**src/rtl/ktc32_mmio_pkg.sv**
```systemverilog
// ============================================================================
// ktc32_mmio_pkg : shared address map, status bit layout and UART TX states
// Revision: 1.0
// ============================================================================
`default_nettype none

package ktc32_mmio_pkg;

   localparam logic [31:0] LED_ADDR         = 32'h0000_0054;
   localparam logic [31:0] UART_DATA_ADDR   = 32'h0000_0058;
   localparam logic [31:0] UART_STATUS_ADDR = 32'h0000_005C;

   localparam int STATUS_BUSY = 0;
   localparam int STATUS_FULL = 1;
   localparam int STATUS_OVF  = 2;

   typedef enum logic [1:0] {
      IDLE  = 2'd0,
      START = 2'd1,
      DATA  = 2'd2,
      STOP  = 2'd3
   } uart_tx_state_t;

endpackage

`default_nettype wire

```
**src/rtl/uart_tx_fifo.sv**
```systemverilog
// ============================================================================
// uart_tx_fifo : flop-based byte FIFO; push ignored when full, pop when empty
// Revision: 1.0
// ============================================================================
`default_nettype none

module uart_tx_fifo #(
   parameter int WIDTH = 8,
   parameter int DEPTH = 4
) (
   input  logic             clk,
   input  logic             rst,
   input  logic             push,
   input  logic [WIDTH-1:0] din,
   input  logic             pop,
   output logic [WIDTH-1:0] dout,
   output logic             full,
   output logic             empty
);

   localparam int c_AW = $clog2(DEPTH);
   localparam logic [c_AW:0] c_FULL = DEPTH[c_AW:0];

   logic [WIDTH-1:0] r_mem [DEPTH];
   logic [c_AW-1:0]  r_wr_ptr;
   logic [c_AW-1:0]  r_rd_ptr;
   logic [c_AW:0]    r_count;
   logic             w_do_push;
   logic             w_do_pop;

   assign full      = (r_count == c_FULL);
   assign empty     = (r_count == '0);
   assign dout      = r_mem[r_rd_ptr];
   assign w_do_push = push && !full;
   assign w_do_pop  = pop && !empty;

   // Pointers wrap naturally because DEPTH is a power of two.
   always_ff @(posedge clk or posedge rst) begin
      if (rst) begin
         for (int i = 0; i < DEPTH; i++) begin
            r_mem[i] <= '0;
         end
         r_wr_ptr <= '0;
         r_rd_ptr <= '0;
         r_count  <= '0;
      end else begin
         if (w_do_push) begin
            r_mem[r_wr_ptr] <= din;
            r_wr_ptr        <= r_wr_ptr + 1'b1;
         end
         if (w_do_pop) begin
            r_rd_ptr <= r_rd_ptr + 1'b1;
         end
         if (w_do_push && !w_do_pop) begin
            r_count <= r_count + 1'b1;
         end else if (w_do_pop && !w_do_push) begin
            r_count <= r_count - 1'b1;
         end
      end
   end

endmodule

`default_nettype wire

```
**src/rtl/mmio_uart_tx.sv**
```systemverilog
// ============================================================================
// mmio_uart_tx : memory-mapped 8N1 UART transmitter with byte FIFO and status
// Revision: 1.0
// ============================================================================
`default_nettype none

module mmio_uart_tx #(
   parameter int CLKS_PER_BIT = 104,
   parameter int FIFO_DEPTH   = 4
) (
   input  logic        clk,
   input  logic        reset,
   input  logic        memwrite,
   input  logic [31:0] addr,
   input  logic [31:0] wd,
   output logic [31:0] rd_data,
   output logic        hit,
   output logic        tx
);

   import ktc32_mmio_pkg::*;

   localparam logic [15:0] c_BAUD_LAST = 16'(CLKS_PER_BIT - 1);

   logic           w_sel_data;
   logic           w_sel_status;
   logic           w_push;
   logic           w_pop;
   logic           w_full;
   logic           w_empty;
   logic           w_busy;
   logic           w_baud_done;
   logic [7:0]     w_fifo_dout;
   logic           w_unused;

   uart_tx_state_t r_state;
   logic [15:0]    r_baud;
   logic [2:0]     r_bit;
   logic [7:0]     r_shift;
   logic           r_tx;
   logic           r_ovf;

   assign w_sel_data   = (addr == UART_DATA_ADDR);
   assign w_sel_status = (addr == UART_STATUS_ADDR);
   assign w_push       = memwrite && w_sel_data && !w_full;
   assign w_baud_done  = (r_baud == c_BAUD_LAST);
   assign w_pop        = !w_empty && ((r_state == IDLE) || ((r_state == STOP) && w_baud_done));
   assign w_busy       = !w_empty || (r_state != IDLE);
   assign w_unused     = ^wd[31:8];

   assign hit = w_sel_data || w_sel_status;
   assign tx  = r_tx;

   always_comb begin
      rd_data = '0;
      if (w_sel_status) begin
         rd_data[STATUS_BUSY] = w_busy;
         rd_data[STATUS_FULL] = w_full;
         rd_data[STATUS_OVF]  = r_ovf;
      end
   end

   uart_tx_fifo #(
      .WIDTH (8),
      .DEPTH (FIFO_DEPTH)
   ) u_fifo (
      .clk   (clk),
      .rst   (reset),
      .push  (w_push),
      .din   (wd[7:0]),
      .pop   (w_pop),
      .dout  (w_fifo_dout),
      .full  (w_full),
      .empty (w_empty)
   );

   // A fresh overflow outranks a same-edge software clear.
   always_ff @(posedge clk or posedge reset) begin
      if (reset) begin
         r_ovf <= 1'b0;
      end else if (memwrite && w_sel_data && w_full) begin
         r_ovf <= 1'b1;
      end else if (memwrite && w_sel_status && wd[STATUS_OVF]) begin
         r_ovf <= 1'b0;
      end
   end

   always_ff @(posedge clk or posedge reset) begin
      if (reset) begin
         r_state <= IDLE;
         r_baud  <= '0;
         r_bit   <= '0;
         r_shift <= '0;
         r_tx    <= 1'b1;
      end else begin
         case (r_state)
            IDLE: begin
               r_tx   <= 1'b1;
               r_baud <= '0;
               if (!w_empty) begin
                  r_shift <= w_fifo_dout;
                  r_state <= START;
                  r_tx    <= 1'b0;
               end
            end
            START: begin
               if (w_baud_done) begin
                  r_baud  <= '0;
                  r_bit   <= '0;
                  r_state <= DATA;
                  r_tx    <= r_shift[0];
               end else begin
                  r_baud <= r_baud + 16'd1;
               end
            end
            DATA: begin
               if (w_baud_done) begin
                  r_baud  <= '0;
                  r_shift <= {1'b0, r_shift[7:1]};
                  if (r_bit == 3'd7) begin
                     r_state <= STOP;
                     r_tx    <= 1'b1;
                  end else begin
                     r_bit <= r_bit + 3'd1;
                     r_tx  <= r_shift[1];
                  end
               end else begin
                  r_baud <= r_baud + 16'd1;
               end
            end
            STOP: begin
               if (w_baud_done) begin
                  r_baud <= '0;
                  // Chain straight into the next start bit when more data waits.
                  if (!w_empty) begin
                     r_shift <= w_fifo_dout;
                     r_state <= START;
                     r_tx    <= 1'b0;
                  end else begin
                     r_state <= IDLE;
                  end
               end else begin
                  r_baud <= r_baud + 16'd1;
               end
            end
            default: begin
               r_state <= IDLE;
               r_tx    <= 1'b1;
            end
         endcase
      end
   end

endmodule

`default_nettype wire

```
**config.mk**
```make
export PLATFORM = ihp-sg13g2
export DESIGN_NAME = mmio_uart_tx
export DESIGN_NICKNAME = d
export VERILOG_FILES = /design/src/rtl/ktc32_mmio_pkg.sv /design/src/rtl/uart_tx_fifo.sv /design/src/rtl/mmio_uart_tx.sv
export SDC_FILE = /design/constraint.sdc
export NUM_CORES = 1
export LEC_CHECK = 0
export BUFFER_PORTS_ARGS = -buffer_cell sg13g2_buf_2
export CAP_MARGIN = 5
export CORE_MARGIN = 25
export CORE_UTILIZATION = 50
export CTS_CLUSTER_SIZE = 6
export DETAILED_ROUTE_END_ITERATION = 16
export PLACE_DENSITY = 0.76
export REMOVE_ABC_BUFFERS = 1
export SYNTH_ARGS = -nofsm -noshare
export SYNTH_HDL_FRONTEND = slang
export SYNTH_SLANG_ARGS = --single-unit
export TNS_END_PERCENT = 1
```
**constraint.sdc**
```tcl
create_clock -name clk -period 1.8 [get_ports clk]
set_input_delay 0.18 -clock clk [delete_from_list [all_inputs] [get_ports clk]]
set_output_delay 0.18 -clock clk [all_outputs]
set_load 0.01 [all_outputs]
```
**ihp-sg13g2_excerpts/config.mk**
```make
# From ihp-sg13g2/config.mk (excerpt)
# The design's config.mk overrides what is set with ?=.
export DONT_USE_CELLS += \
sg13g2_lgcp_1 \
sg13g2_sighold \
sg13g2_slgcp_1 \
sg13g2_dfrbp_2
export MIN_ROUTING_LAYER    ?= Metal2
export MAX_ROUTING_LAYER    ?= Metal5
```
**ihp-sg13g2_excerpts/tech.lef**
```lef
# From ihp-sg13g2/lef/sg13g2_tech.lef (excerpt)
LAYER Metal1
  TYPE ROUTING ;
  DIRECTION HORIZONTAL ;
  PITCH 0.42 ;
  WIDTH 0.16 ;
END Metal1
LAYER Metal2
  TYPE ROUTING ;
  DIRECTION VERTICAL ;
  PITCH 0.48 ;
  WIDTH 0.20 ;
END Metal2
LAYER Metal3
  TYPE ROUTING ;
  DIRECTION HORIZONTAL ;
  PITCH 0.42 ;
  WIDTH 0.20 ;
END Metal3
LAYER Metal4
  TYPE ROUTING ;
  DIRECTION VERTICAL ;
  PITCH 0.48 ;
  WIDTH 0.20 ;
END Metal4
LAYER Metal5
  TYPE ROUTING ;
  DIRECTION HORIZONTAL ;
  PITCH 0.42 ;
  WIDTH 0.20 ;
END Metal5
# From ihp-sg13g2/lef/sg13g2_stdcell.lef (excerpt)
SITE CoreSite
  CLASS CORE ;
  SIZE 0.48 BY 3.78 ;
END CoreSite
```
**ihp-sg13g2_excerpts/setRC.tcl**
```tcl
# From ihp-sg13g2/setRC.tcl (excerpt)
# kohm/um and pF/um, for estimates until the routed wires are extracted.
set_layer_rc -layer Metal2 -resistance 2.53519E-03 -capacitance 1.69121E-04
set_layer_rc -layer Metal3 -resistance 1.54329E-03 -capacitance 1.82832E-04
set_layer_rc -layer Metal4 -resistance 6.31424E-04 -capacitance 1.66454E-04
set_layer_rc -layer Metal5 -resistance 6.84051E-04 -capacitance 8.57431E-05
set_wire_rc -signal -resistance 2.07259E-03 -capacitance 1.73072E-04
set_wire_rc -clock -resistance 2.48603E-03 -capacitance 1.44812E-04
```
**ihp-sg13g2_excerpts/cells.lib**
```liberty
/* Parts of the Liberty data used for synthesis and timing (excerpt, values as in the source).
   Cells: for some kinds of gate, the type with the most total area after synthesis of run 1. It
   also covers part of the worst setup path after synthesis of run 1. Delay tables are given for
   some arcs of that path. Of an arc's conditions, only those that set its delay on the path are
   kept. Everything else is left out. */
/* ihp-sg13g2/lib/sg13g2_stdcell_typ_1p20V_25C.lib */
library (sg13g2_stdcell_typ_1p20V_25C) {
  delay_model : table_lookup;
  capacitive_load_unit (1,pf);
  leakage_power_unit : "1pW";
  time_unit : "1ns";
  voltage_unit : "1V";
  nom_temperature : 25;
  nom_voltage : 1.2;
  operating_conditions (sg13g2_stdcell_typ_1p20V_25C) {
    process : 1;
    temperature : 25;
    voltage : 1.2;
  }
  lu_table_template (TIMING_DELAY_7x7ds1) {
    variable_1 : input_net_transition;
    variable_2 : total_output_net_capacitance;
  }
  cell (sg13g2_buf_1) {
    area : 7.2576;
    cell_leakage_power : 110.317;
    pin (X) {
      direction : "output";
      function : "A";
    }
    pin (A) {
      direction : "input";
      capacitance : 0.00226339;
    }
  }
  cell (sg13g2_dfrbpq_1) {
    area : 48.9888;
    cell_leakage_power : 510.516;
    pin (Q) {
      direction : "output";
      function : "IQ";
    }
    pin (CLK) {
      direction : "input";
      capacitance : 0.00276968;
    }
    pin (D) {
      direction : "input";
      capacitance : 0.00141962;
    }
    pin (RESET_B) {
      direction : "input";
      capacitance : 0.00508666;
    }
    ff (IQ,IQN) {
      clear : "RESET_B'";
      clocked_on : "CLK";
      next_state : "D";
    }
  }
  cell (sg13g2_mux2_1) {
    area : 18.144;
    cell_leakage_power : 246.339;
    pin (X) {
      direction : "output";
      function : "(!S*A0)+(S*A1)";
      timing () {
        related_pin : "S";
        timing_sense : negative_unate;
        timing_type : combinational;
        when : "(A0 * !A1)";
        cell_fall (TIMING_DELAY_7x7ds1) {
          index_1 ("0.0186, 0.0966, 0.174, 0.3294, 0.6408, 1.263, 2.5074");
          index_2 ("0.001, 0.0234, 0.039, 0.0648, 0.108, 0.18, 0.3");
          values ( \
            "0.138607, 0.204684, 0.240811, 0.299048, 0.395457, 0.555442, 0.821987", \
            "0.171992, 0.237997, 0.274246, 0.332492, 0.428918, 0.58914, 0.855724", \
            "0.193266, 0.259153, 0.295551, 0.353757, 0.450214, 0.610351, 0.876965", \
            "0.223782, 0.289763, 0.326061, 0.384371, 0.480781, 0.640974, 0.90745", \
            "0.268417, 0.334422, 0.370815, 0.429111, 0.525507, 0.685743, 0.952196", \
            "0.330238, 0.396961, 0.433315, 0.491585, 0.588106, 0.748273, 1.01484", \
            "0.412935, 0.481315, 0.517845, 0.576458, 0.672935, 0.833431, 1.0999" \
          );
        }
      }
    }
    pin (A0) {
      direction : "input";
      capacitance : 0.00278055;
    }
    pin (A1) {
      direction : "input";
      capacitance : 0.00288461;
    }
    pin (S) {
      direction : "input";
      capacitance : 0.00505031;
    }
  }
  cell (sg13g2_nand4_1) {
    area : 10.8864;
    pin (Y) {
      direction : "output";
      function : "!(A*B*C*D)";
      timing () {
        related_pin : "C";
        timing_sense : negative_unate;
        timing_type : combinational;
        cell_fall (TIMING_DELAY_7x7ds1) {
          index_1 ("0.0186, 0.0966, 0.174, 0.3294, 0.6408, 1.263, 2.5074");
          index_2 ("0.001, 0.0234, 0.039, 0.0648, 0.108, 0.18, 0.3");
          values ( \
            "0.0791897, 0.257114, 0.379621, 0.581898, 0.920276, 1.48483, 2.42468", \
            "0.10484, 0.287102, 0.410026, 0.612881, 0.951772, 1.51633, 2.45636", \
            "0.122763, 0.31317, 0.436788, 0.639716, 0.978718, 1.5433, 2.48382", \
            "0.149237, 0.359991, 0.487556, 0.692292, 1.03187, 1.59691, 2.53813", \
            "0.184844, 0.43981, 0.57861, 0.793643, 1.13878, 1.70466, 2.64554", \
            "0.231357, 0.56474, 0.728882, 0.968928, 1.3381, 1.91894, 2.86522", \
            "0.305536, 0.750595, 0.96008, 1.24848, 1.67121, 2.30329, 3.28792" \
          );
        }
      }
    }
    pin (A) {
      direction : "input";
      capacitance : 0.00287103;
    }
    pin (B) {
      direction : "input";
      capacitance : 0.00301034;
    }
    pin (C) {
      direction : "input";
      capacitance : 0.00302907;
    }
    pin (D) {
      direction : "input";
      capacitance : 0.00299934;
    }
  }
  cell (sg13g2_nor3_2) {
    area : 16.3296;
    pin (Y) {
      direction : "output";
      function : "!(A+B+C)";
      timing () {
        related_pin : "C";
        timing_sense : negative_unate;
        timing_type : combinational;
        cell_rise (TIMING_DELAY_7x7ds1) {
          index_1 ("0.0186, 0.0966, 0.174, 0.3294, 0.6408, 1.263, 2.5074");
          index_2 ("0.001, 0.0468, 0.078, 0.1296, 0.216, 0.36, 0.6");
          values ( \
            "0.0462979, 0.253526, 0.390759, 0.617562, 0.997037, 1.62928, 2.68308", \
            "0.0695274, 0.282839, 0.420789, 0.648393, 1.02916, 1.66096, 2.71514", \
            "0.0837911, 0.313448, 0.451341, 0.678827, 1.05892, 1.69223, 2.74592", \
            "0.103388, 0.372808, 0.514885, 0.74282, 1.1224, 1.75539, 2.80949", \
            "0.131708, 0.469908, 0.631673, 0.872589, 1.25616, 1.88833, 2.94145", \
            "0.171893, 0.606864, 0.806901, 1.08925, 1.50625, 2.1514, 3.20189", \
            "0.229713, 0.794729, 1.05377, 1.40776, 1.91268, 2.63493, 3.73142" \
          );
        }
      }
    }
    pin (A) {
      direction : "input";
      capacitance : 0.00575969;
    }
    pin (B) {
      direction : "input";
      capacitance : 0.0057518;
    }
    pin (C) {
      direction : "input";
      capacitance : 0.00557185;
    }
  }
}
```
# Word level (Yosys, flattened, before mapping)
# Index checks and enable logic that the tools add are counted.
dict set report word_totals {
  ff_bits 70
  out_inout_bits 34
  inputBits 67
}
dict set report classes {
  muxes 35
  n_eq_ne 15
  n_lt_le_gt_ge 3
  n_bitwise 2
  n_reduce_logical 31
  n_addsub 6
}
# op count
set op_table {}
lappend op_table {{$eq 32x7->1 const B} 2}
lappend op_table {{$mux 8} 6}
lappend op_table {{$bwmux 32} 1}
lappend op_table {{$pmux 16 s2} 1}
lappend op_table {{$pmux 8 s3} 1}
lappend op_table {{$mux 3} 6}
lappend op_table {{$add 16x1->16 const B} 1}
lappend op_table {{$bmux 8 s2} 1}
lappend op_table {{$demux 8 s2} 1}
lappend op_table {{$eq 16x7->1 const B} 1}
lappend op_table {{$mux 16} 1}
lappend op_table {{$ne 2x2->1 const B} 7}
lappend op_table {{$logic_and 1x1->1} 12}
lappend op_table {{$mux 2} 5}
lappend op_table {{$mux 1} 9}
lappend op_table {{$pmux 2 s4} 1}
lappend op_table {{$reduce_and 4->1} 2}
lappend op_table {{$reduce_bool 2->1} 4}
lappend op_table {{$add 3x1->3 const B} 2}
lappend op_table {{$eq 3x3->1 const B} 2}
lappend op_table {{$ge 3x3->1 const B} 2}
lappend op_table {{$not 2->3} 2}
lappend op_table {{$pmux 3 s2} 1}
lappend op_table {{$reduce_and 5->1} 1}
lappend op_table {{13 further kinds} 20}

# Logic depth before layout (Yosys ltp)
# Gate-level depths: netlist of run 1.
dict set report logic_depth {
  depth_word 8
  mapped_depth 7
  mapped_depth_nobuf 5
}

# Cells and area by module
# Synthesis of run 1 repeated with hierarchy kept, for this count alone.
dict set report hier_totals {
  cells_unflattened 346
  hier_area_um2 6760.4
}
# module area_each_um2 cells_per_inst n_inst
set modules_own_cells {}
lappend modules_own_cells {mmio_uart_tx 3454.6 220 1}
lappend modules_own_cells {uart_tx_fifo 3305.8 126 1}

# Least setup slack after synthesis of run 1
# No wires, ideal clock.
dict set report synth_path {
  kind {input port to flip-flop}
  from {input port addr[29]}
  to {register u_fifo.r_mem[24] in the netlist's numbering}
  cell_stages 5
  required_time_ns 1.678
  t_arrival_ns 1.218
  slack_ns 0.460
  setup_ns 0.122
  path_cell_list {nor4_2 and4_1 nand4_1 nor3_2 mux2_1}
}
dict set report synth_between {
  elab_chain_len 4
}
# element line_no
set synth_rtl {}
lappend synth_rtl {{start: declaration} mmio_uart_tx.sv:14} ;# input logic [31:0] addr,
lappend synth_rtl {{$eq 32x7->1} mmio_uart_tx.sv:43} ;# assign w_sel_data = (addr == UART_DATA_ADDR);
lappend synth_rtl {{$logic_and 1x1->1 (2 in a row)} mmio_uart_tx.sv:45} ;# assign w_push = memwrite && w_sel_data && !w_full;
lappend synth_rtl {{$logic_and 1x1->1} uart_tx_fifo.sv:34} ;# assign w_do_push = push && !full;
lappend synth_rtl {{end signal: indexed assignment} uart_tx_fifo.sv:48} ;# r_mem[r_wr_ptr] <= din;
lappend synth_rtl {{end: declaration} uart_tx_fifo.sv:24} ;# logic [WIDTH-1:0] r_mem [DEPTH];
# No other way between the ends.
# A chain may end at the register's enable or synchronous reset.

# Final worst setup path of run 1
dict set report layout_path {
  from {register r_baud[10]}
  to {register r_shift[4]}
}
dict set report layout_between {
  elab_chain_len 3
  elab_cells_between_ends 4
  cone_classes {3 x eq/ne; 1 x reduce/logical}
}
# element line_no
set layout_rtl {}
lappend layout_rtl {{start: declaration} mmio_uart_tx.sv:37} ;# logic [15:0] r_baud;
lappend layout_rtl {{start signal: assignment} mmio_uart_tx.sv:113} ;# r_baud <= r_baud + 16'd1;
lappend layout_rtl {{start signal: assignment} mmio_uart_tx.sv:128} ;# r_baud <= r_baud + 16'd1;
lappend layout_rtl {{start signal: assignment} mmio_uart_tx.sv:143} ;# r_baud <= r_baud + 16'd1;
lappend layout_rtl {{$eq 16x7->1 *} mmio_uart_tx.sv:46} ;# assign w_baud_done = (r_baud == c_BAUD_LAST);
lappend layout_rtl {{$ne 2x2->1 (no line)} -}
lappend layout_rtl {{$reduce_and 3->1 (no line) *} -}
lappend layout_rtl {{end signal: assignment} mmio_uart_tx.sv:101} ;# r_shift <= w_fifo_dout;
lappend layout_rtl {{end signal: assignment} mmio_uart_tx.sv:119} ;# r_shift <= {1'b0, r_shift[7:1]};
lappend layout_rtl {{end signal: assignment} mmio_uart_tx.sv:136} ;# r_shift <= w_fifo_dout;
lappend layout_rtl {{end: declaration} mmio_uart_tx.sv:39} ;# logic [7:0] r_shift;
# Mark *: on every way between the ends. The rest lies on a longest branch, timed or not.

# The excerpt's cells in the synthesized netlist of run 1
# lib_cell count total_area_um2
set synth_cells_by_type {}
lappend synth_cells_by_type {dfrbpq_1 70 3429.2}
lappend synth_cells_by_type {mux2_1 47 852.8}
lappend synth_cells_by_type {buf_1 36 261.3}
lappend synth_cells_by_type {nand4_1 11 119.8}
lappend synth_cells_by_type {nor3_2 1 16.3}
lappend synth_cells_by_type {{types not in the excerpt (26)} 172 1943.2}
lappend synth_cells_by_type {total 337 6622.6}

# Slew, load and delay along the worst setup path after synthesis of run 1
# No wires, ideal clock.
dict set report synth_path_start {
  kind {input port to flip-flop}
  input_arrival_ns 0.1800
}
# lib_cell arc edge_in_out in_slew_ns fanout load_cap_pF arc_delay_ns t_out_ns
set synth_arcs {}
lappend synth_arcs {nor4_2 A->Y fall->rise 0.0000 2 0.0057 0.1332 0.3132}
lappend synth_arcs {and4_1 C->X rise->rise 0.1093 3 0.0082 0.1945 0.5077}
lappend synth_arcs {nand4_1 C->Y rise->fall 0.0596 4 0.0146 0.2017 0.7094}
lappend synth_arcs {nor3_2 C->Y fall->rise 0.1939 8 0.0408 0.2902 0.9996}
lappend synth_arcs {mux2_1 S->X rise->fall 0.2966 1 0.0014 0.2186 1.2182}
dict set report synth_capture {
  t_arrival_ns 1.2182
  required_time_ns 1.6784
  slack_ns 0.4602
}

==> results of run 1 <==
==> per-layer routing <==
| layer | vias up | global-route usage | share of wire | wire [um] |
|---|---|---|---|---|
| Metal1 | 1383 | - | - | - |
| Metal2 | 1178 | 0.156 | 0.51 | 6070 |
| Metal3 | 37 | 0.105 | 0.47 | 5660 |
| Metal4 | 0 | 0.00254 | 0.018 | 212 |
| Metal5 | - | 0 | 0 | 0 |
==> cells by family (layout without fill, tap and decap cells) <==
group | Yosys count | after routing | share of synthesized area
AND/OR/NAND/NOR | 114 | 114 | 0.170
flip-flops | 70 | 70 | 0.518
multiplexers | 55 | 55 | 0.175
buffers and inverters | 50 | 107 | 0.0532
AO/OA/AOI/OAI | 26 | 26 | 0.0375
XOR/XNOR | 21 | 21 | 0.0460
other | 1 | 29 | 0.00110
==> flip-flops by register name, indices dropped and copies added (netlist names) <==
register         flops
r_bit                3
u_fifo.r_mem        32
u_fifo.r_rd_ptr      2
u_fifo.r_wr_ptr      2
r_state              2
tx                   1
r_ovf                1
u_fifo.r_count       3
r_shift              8
r_baud              16
==> critical path, stage by stage (launching register included) <==
cell,delay (ns)
dfrbpq_1,0.23
nor4_1,0.22
and3_1,0.28
nand4_1,0.16
nand2b_1,0.24
mux2_1,0.22
==> power by group <==
part | switching, W | total (W) | internal (W)
logic | 0.0000546 | 0.0000845 | 0.0000299
clock network | 0.000424 | 0.00111 | 0.000685
registers | 0.00000000000215 | 0.00208 | 0.00208
total | 0.000479 | 0.00327 | 0.00279
==> area by class of cell <==
class	count	area [sq um]	area share
flip-flops and latches	70	3430	0.453
multi-input cells	216	2830	0.374
repair buffers	70	597	0.0788
clock buffers	17	392	0.0518
tie cells	29	210	0.0278
clock inverters	10	54.4	0.00719
inverters	10	54.4	0.00719
==> cell usage after synthesis, types with 2 or more instances <==
master    count
a21o_1        2
a21oi_1      15
and2_1        6
and3_1        2
and4_1        7
buf_1        36
buf_2         4
dfrbpq_1     70
inv_1        10
mux2_1       47
mux4_1        8
nand2_1      17
nand2b_1      3
nand3_1      10
nand4_1      11
nor2_1       22
nor2b_1       3
nor3_1       13
nor4_1        9
nor4_2        4
o21ai_1       8
or2_1         2
xnor2_1      10
xor2_1       11
==> metrics by stage <==
step,utilization,hold slack (ns)
floorplan,-,0.261
global placement,0.550,0.292
detailed placement,0.550,0.311
CTS,0.584,0.0138
global route,0.584,0.000240
finish,0.584,0.0298
==> final timing paths <==
kind,start,end,depth (start not counted)
worst max-delay path,r_baud[10],r_shift[4],5
worst min-delay path,addr[2],r_ovf,2
worst max register to register,r_baud[10],r_shift[4],5
worst min register to register,u_fifo.r_mem[4],u_fifo.r_mem[4],1
max in group asynchronous,reset,r_baud[15],4
min in group asynchronous,reset,u_fifo.r_count[2],2
==> implementation parameters, run 1 <==
Parameter                              Value

Final layout
  Number of antenna diodes    0
  Post-layout net count    481
  Total of fill cells in the finished design    667
  Area of all placed cells without fillers    7570 sq um
  Share of final-layout standard cells stronger than drive strength 1    0.171
  Commonest non-fill, non-tap cells in the layout    dfrbpq_1 (70), buf_2 (49), mux2_1 (47)
  Final cell count without fillers    422
  Most common library cell in the layout ignoring fill and taps    dfrbpq_1
  Growth of design area from synthesis to finish    14.3%

Die
  Cell Rows    30
  Placeable Area    13000 sq um
  Count of inserted tapcells    0
  Die outline width    165 um
  DIE AREA    27300 sq um
  Top-level port count    101
  Starting density of the core    0.511
  Die Ht    165 um

Pwr
  Power density over cell area    432 nW/um^2
  Power consumption    0.00327 W
  Cell leakage power    380 nW
  Peak supply drop    3.23 mV

Run status
  Violations in the final reports    max-fanout violations
  Status    finished with violations

Global route
  Pin count of the biggest net entering global routing    17
  Antenna violations before repair    0
  All-layer global routing usage    0.0643
  Wire length of the first global-routing pass    19100 um
  Number of global-route vias before repair    2791
  Global-route congestion overflow total    0

Timing
  Final critical path time including I/O delays and setup    1.47 ns
  Worst slew slack as a fraction of its limit    0.858
  Number of pins exceeding their max-slew limit in the final report    0
  Post-route setup slack    0.335 ns
  Final Hold Fails    0
  Final worst-path cycle share    0.814
  Final number of setup-violating endpoints    0
  Unrepaired setup endpoints after global routing    no
  Setup Total Neg Slack    0 ns
  Final Skew    0.00574 ns
  Upper clock frequency limit    682 MHz
  Worst-margin pin slew    0.357 ns
  Pins over their fanout limit    1

Placed design
  Worst slack after detailed placement    0.230 ns
  Half-perimeter wire length after placement    9430 um
  Placed cell count    395
  Placed standard-cell area    7130 sq um
  Placer congestion estimate    0.614
  Number of I/O port buffers    47

Synthesis
  Yosys reg bits    70
  Main area contributors after synthesis    dfrbpq_1 (52%), mux2_1 (13%), mux4_1 (4.6%)
  Number of instances in the synthesized netlist    337
  Count of different cell masters after synthesis    31
  Cell type with the highest aggregate area in the netlist    dfrbpq_1
  Synth top area share    0.518
  Warning count from the yosys run    1
  Sequential share of the synthesized area    0.518
  Total standard cell area after synthesis    6620 sq um
  Top_reg_cell synth    dfrbpq_1
  Syn Area/Cell    19.7 sq um

Clock network
  Count of hold-fix buffers inserted at cts    0
  CTS tree    done
  Post-CTS setup buffer count    0
  Clock latency on the worst-skew pair    0.33 ns
  Post_cts resized    0
  Inserted Clock Buffers    17
  Maximum buffer depth of the clock tree    2
  Clock Sinks    70
  Number of H-tree levels    4
  Clock transition at path regs    0.03 ns
  Clk Tree Root Cell    buf_4

Job
  MaxCap Viol Count    0

Setup path
  Class of the most critical setup path    flip-flop to flip-flop
  CP Max Fanout    8
  Worst path arrival time    1.68 ns
  Worst setup EP type    flip-flop
  Slack of the worst reg-to-reg path    0.33 ns
  Setup crit start kind    flip-flop
  Required time of the worst setup path    2.01 ns

Drt
  Routed len/inst    28.3 um
  Per-cell via count in the routed design    6.16
  First DRT Iteration DRCs    157
  Remaining routing DRC violations    0
  TritonRoute pass-1 iters    4
  Via Count    2598
  Detailed-route wire length    11900 um
  Routed Antenna Nets    0

Min path
  Type of the tightest min-delay check    input pin to flip-flop
No activity file was read; power rests on OpenSTA's default activity.
==> run 2, diff against run 1 <==
--- a/config.mk
+++ b/config.mk
@@ -8,10 +8,10 @@
 export BUFFER_PORTS_ARGS = -buffer_cell sg13g2_buf_2
 export CAP_MARGIN = 5
 export CORE_MARGIN = 25
-export CORE_UTILIZATION = 50
+export CORE_UTILIZATION = 49
 export CTS_CLUSTER_SIZE = 6
 export DETAILED_ROUTE_END_ITERATION = 16
-export PLACE_DENSITY = 0.76
+export PLACE_DENSITY = 0.77
 export REMOVE_ABC_BUFFERS = 1
 export SYNTH_ARGS = -nofsm -noshare
 export SYNTH_HDL_FRONTEND = slang
==> constraint.sdc (replaced) <==
create_clock -name clk -period 1.23 [get_ports clk]
set_input_delay 0.123 -clock clk [delete_from_list [all_inputs] [get_ports clk]]
set_output_delay 0.123 -clock clk [all_outputs]
set_load 0.01 [all_outputs]
==> run 2 against run 1 <==
The flow still finishes with violations (max-fanout violations). Combinational power increased by 78%. Wire length increased by 2.1%. First-iteration DRC count decreased by 31%. Non-clock buffer count increased by 54. Total power increased by 47%. Critical endpoint is now u_fifo.r_count[1]. Maximum frequency increased by 21%. Sequential power increased by 46%. Via count increased by 5.4%. Cell area increased by 9.0%. Register-to-register slack got worse by 0.31 ns.
==> implementation parameters, run 2 (synthesis results as in run 1) <==
Parameter                              Value

Run status
  Status    finished with violations
  Violations in the final reports    max-fanout violations

Final layout
  Total of fill cells in the finished design    638
  Most common library cell in the layout ignoring fill and taps    dfrbpq_1
  Registers with the highest flip-flop counts    u_fifo.r_mem x32, r_baud x16, r_shift x8
  Commonest non-fill, non-tap cells in the layout    dfrbpq_1 (67), buf_2 (56), buf_1 (49)
  Number of antenna diodes    0
  Post-layout net count    535
  Multi-input gate area in the final layout    2890 sq um
  FF+latch area    3430 sq um
  Growth of design area from synthesis to finish    24.6%
  Largest register FFs    32
  Share of final-layout standard cells stronger than drive strength 1    0.218
  Most flops, register    u_fifo.r_mem

Job
  MaxCap Viol Count    0

Clock network
  Maximum buffer depth of the clock tree    2
  Clock latency on the worst-skew pair    0.33 ns
  Inserted Clock Buffers    17
  CTS tree    done
  Number of H-tree levels    4
  Clk Tree Root Cell    buf_4
  Clock transition at path regs    0.03 ns
  Clock Sinks    70

Global route
  Wire length of the first global-routing pass    18800 um
  Antenna violations before repair    0
  All-layer global routing usage    0.0593
  Pin count of the biggest net entering global routing    17
  Global-route congestion overflow total    0
  Number of global-route vias before repair    2918

Drt
  Remaining routing DRC violations    0
  Via Count    2737
  Routed len/inst    25.6 um
  First DRT Iteration DRCs    109
  Routed Antenna Nets    0
  Per-cell via count in the routed design    5.75
  TritonRoute pass-1 iters    4
  Detailed-route wire length    12200 um

Die
  DIE AREA    27600 sq um
  Count of inserted tapcells    0
  Starting density of the core    0.505
  Top-level port count    101
  Die Ht    166 um
  Cell Rows    30
  Placeable Area    13100 sq um
  Die outline width    166 um

Setup path
  Worst path arrival time    1.42 ns
  Class of the most critical setup path    flip-flop to flip-flop
  CP Max Fanout    5
  Setup crit start kind    flip-flop
  Required time of the worst setup path    1.44 ns
  Worst setup EP type    flip-flop

Timing
  Unrepaired setup endpoints after global routing    yes
  Final worst-path cycle share    0.984
  Worst slew slack as a fraction of its limit    0.915
  Final critical path time including I/O delays and setup    1.21 ns
  Final Skew    0.00767 ns
  Pins over their fanout limit    1
  Worst-margin pin slew    0.213 ns
  Final number of setup-violating endpoints    0
  Upper clock frequency limit    826 MHz
  Final Hold Fails    0
  Setup Total Neg Slack    0 ns
  Final hold slack    0.0946 ns
  Number of pins exceeding their max-slew limit in the final report    0

Placed design
  Number of I/O port buffers    47
  Half-perimeter wire length after placement    9290 um
  Placer congestion estimate    0.578

Pwr
  Peak supply drop    4.79 mV
  Cell leakage power    359 nW
  Power density over cell area    583 nW/um^2

Min path
  Type of the tightest min-delay check    input pin to flip-flop
==> run 2: final timing paths <==
kind | start | endpoint | slack, ns | cells past startpoint
setup / recovery | r_baud[1] | u_fifo.r_count[1] | 0.02 | 5
hold / removal | memwrite | u_fifo.r_count[2] | 0.09 | 5
setup reg to reg | r_baud[1] | u_fifo.r_count[1] | 0.02 | 5
hold reg to reg | u_fifo.r_mem[10] | u_fifo.r_mem[10] | 0.32 | 1
max in group asynchronous | reset | r_shift[1] | 0.70 | 4
min in group asynchronous | reset | r_baud[9] | 0.13 | 2
==> run 2: metal layers <==
layer / routed length, um / up-vias / global-route usage / part of all wire
Metal5: 0 / - / 0 / 0
Metal1: - / 1479 / - / -
Metal4: 219 / 0 / 0 / 0.018
Metal3: 5690 / 34 / 0.0994 / 0.47
Metal2: 6290 / 1224 / 0.142 / 0.52
==> run 2: layout make-up <==
cell class	count	area share
flip-flops and latches	70	0.416
multi-input cells	216	0.351
repair buffers	124	0.147
clock buffers	17	0.0475
tie cells	29	0.0255
clock inverters	10	0.00660
inverters	10	0.00660
==> run 2: power breakdown <==
group / internal (W) / switching, W
Combinational: 0.0000668 / 0.0000836
Sequential: 0.00304 / 0.00000000000268
Clock: 0.00100 / 0.000620
==> run 2: what timing repair did <==
action,in CTS,in global routing
hold endpoints to repair,15,7
setup buffers,0,2
setup endpoints to repair,22,49
gates resized for setup,5,17
hold buffers,7,2
pin swaps,3,10
==> run 2: metrics by stage <==
stage / std cells / worst slack (ns) / power (W) / instance area [sq um] / utilization
finish: 476 / 0.0200 / 0.00481 / 8250 / 0.629
global route: 476 / -0.0633 / 0.00496 / 8250 / 0.629
detailed placement: 438 / -0.167 / 0.00319 / 7510 / 0.573
CTS: 472 / 0.000685 / 0.00483 / 8100 / 0.617
global placement: 438 / -0.115 / 0.00319 / 7510 / 0.573
floorplan: 325 / -0.322 / 0.00312 / 6530 / -
==> run 2: critical path, stage by stage (launching register included) <==
cell and delay (ns):
dfrbpq_1 0.25, nand3_1 0.17, nor4_1 0.24, a21o_2 0.19, a21oi_1 0.07, or4_1 0.18
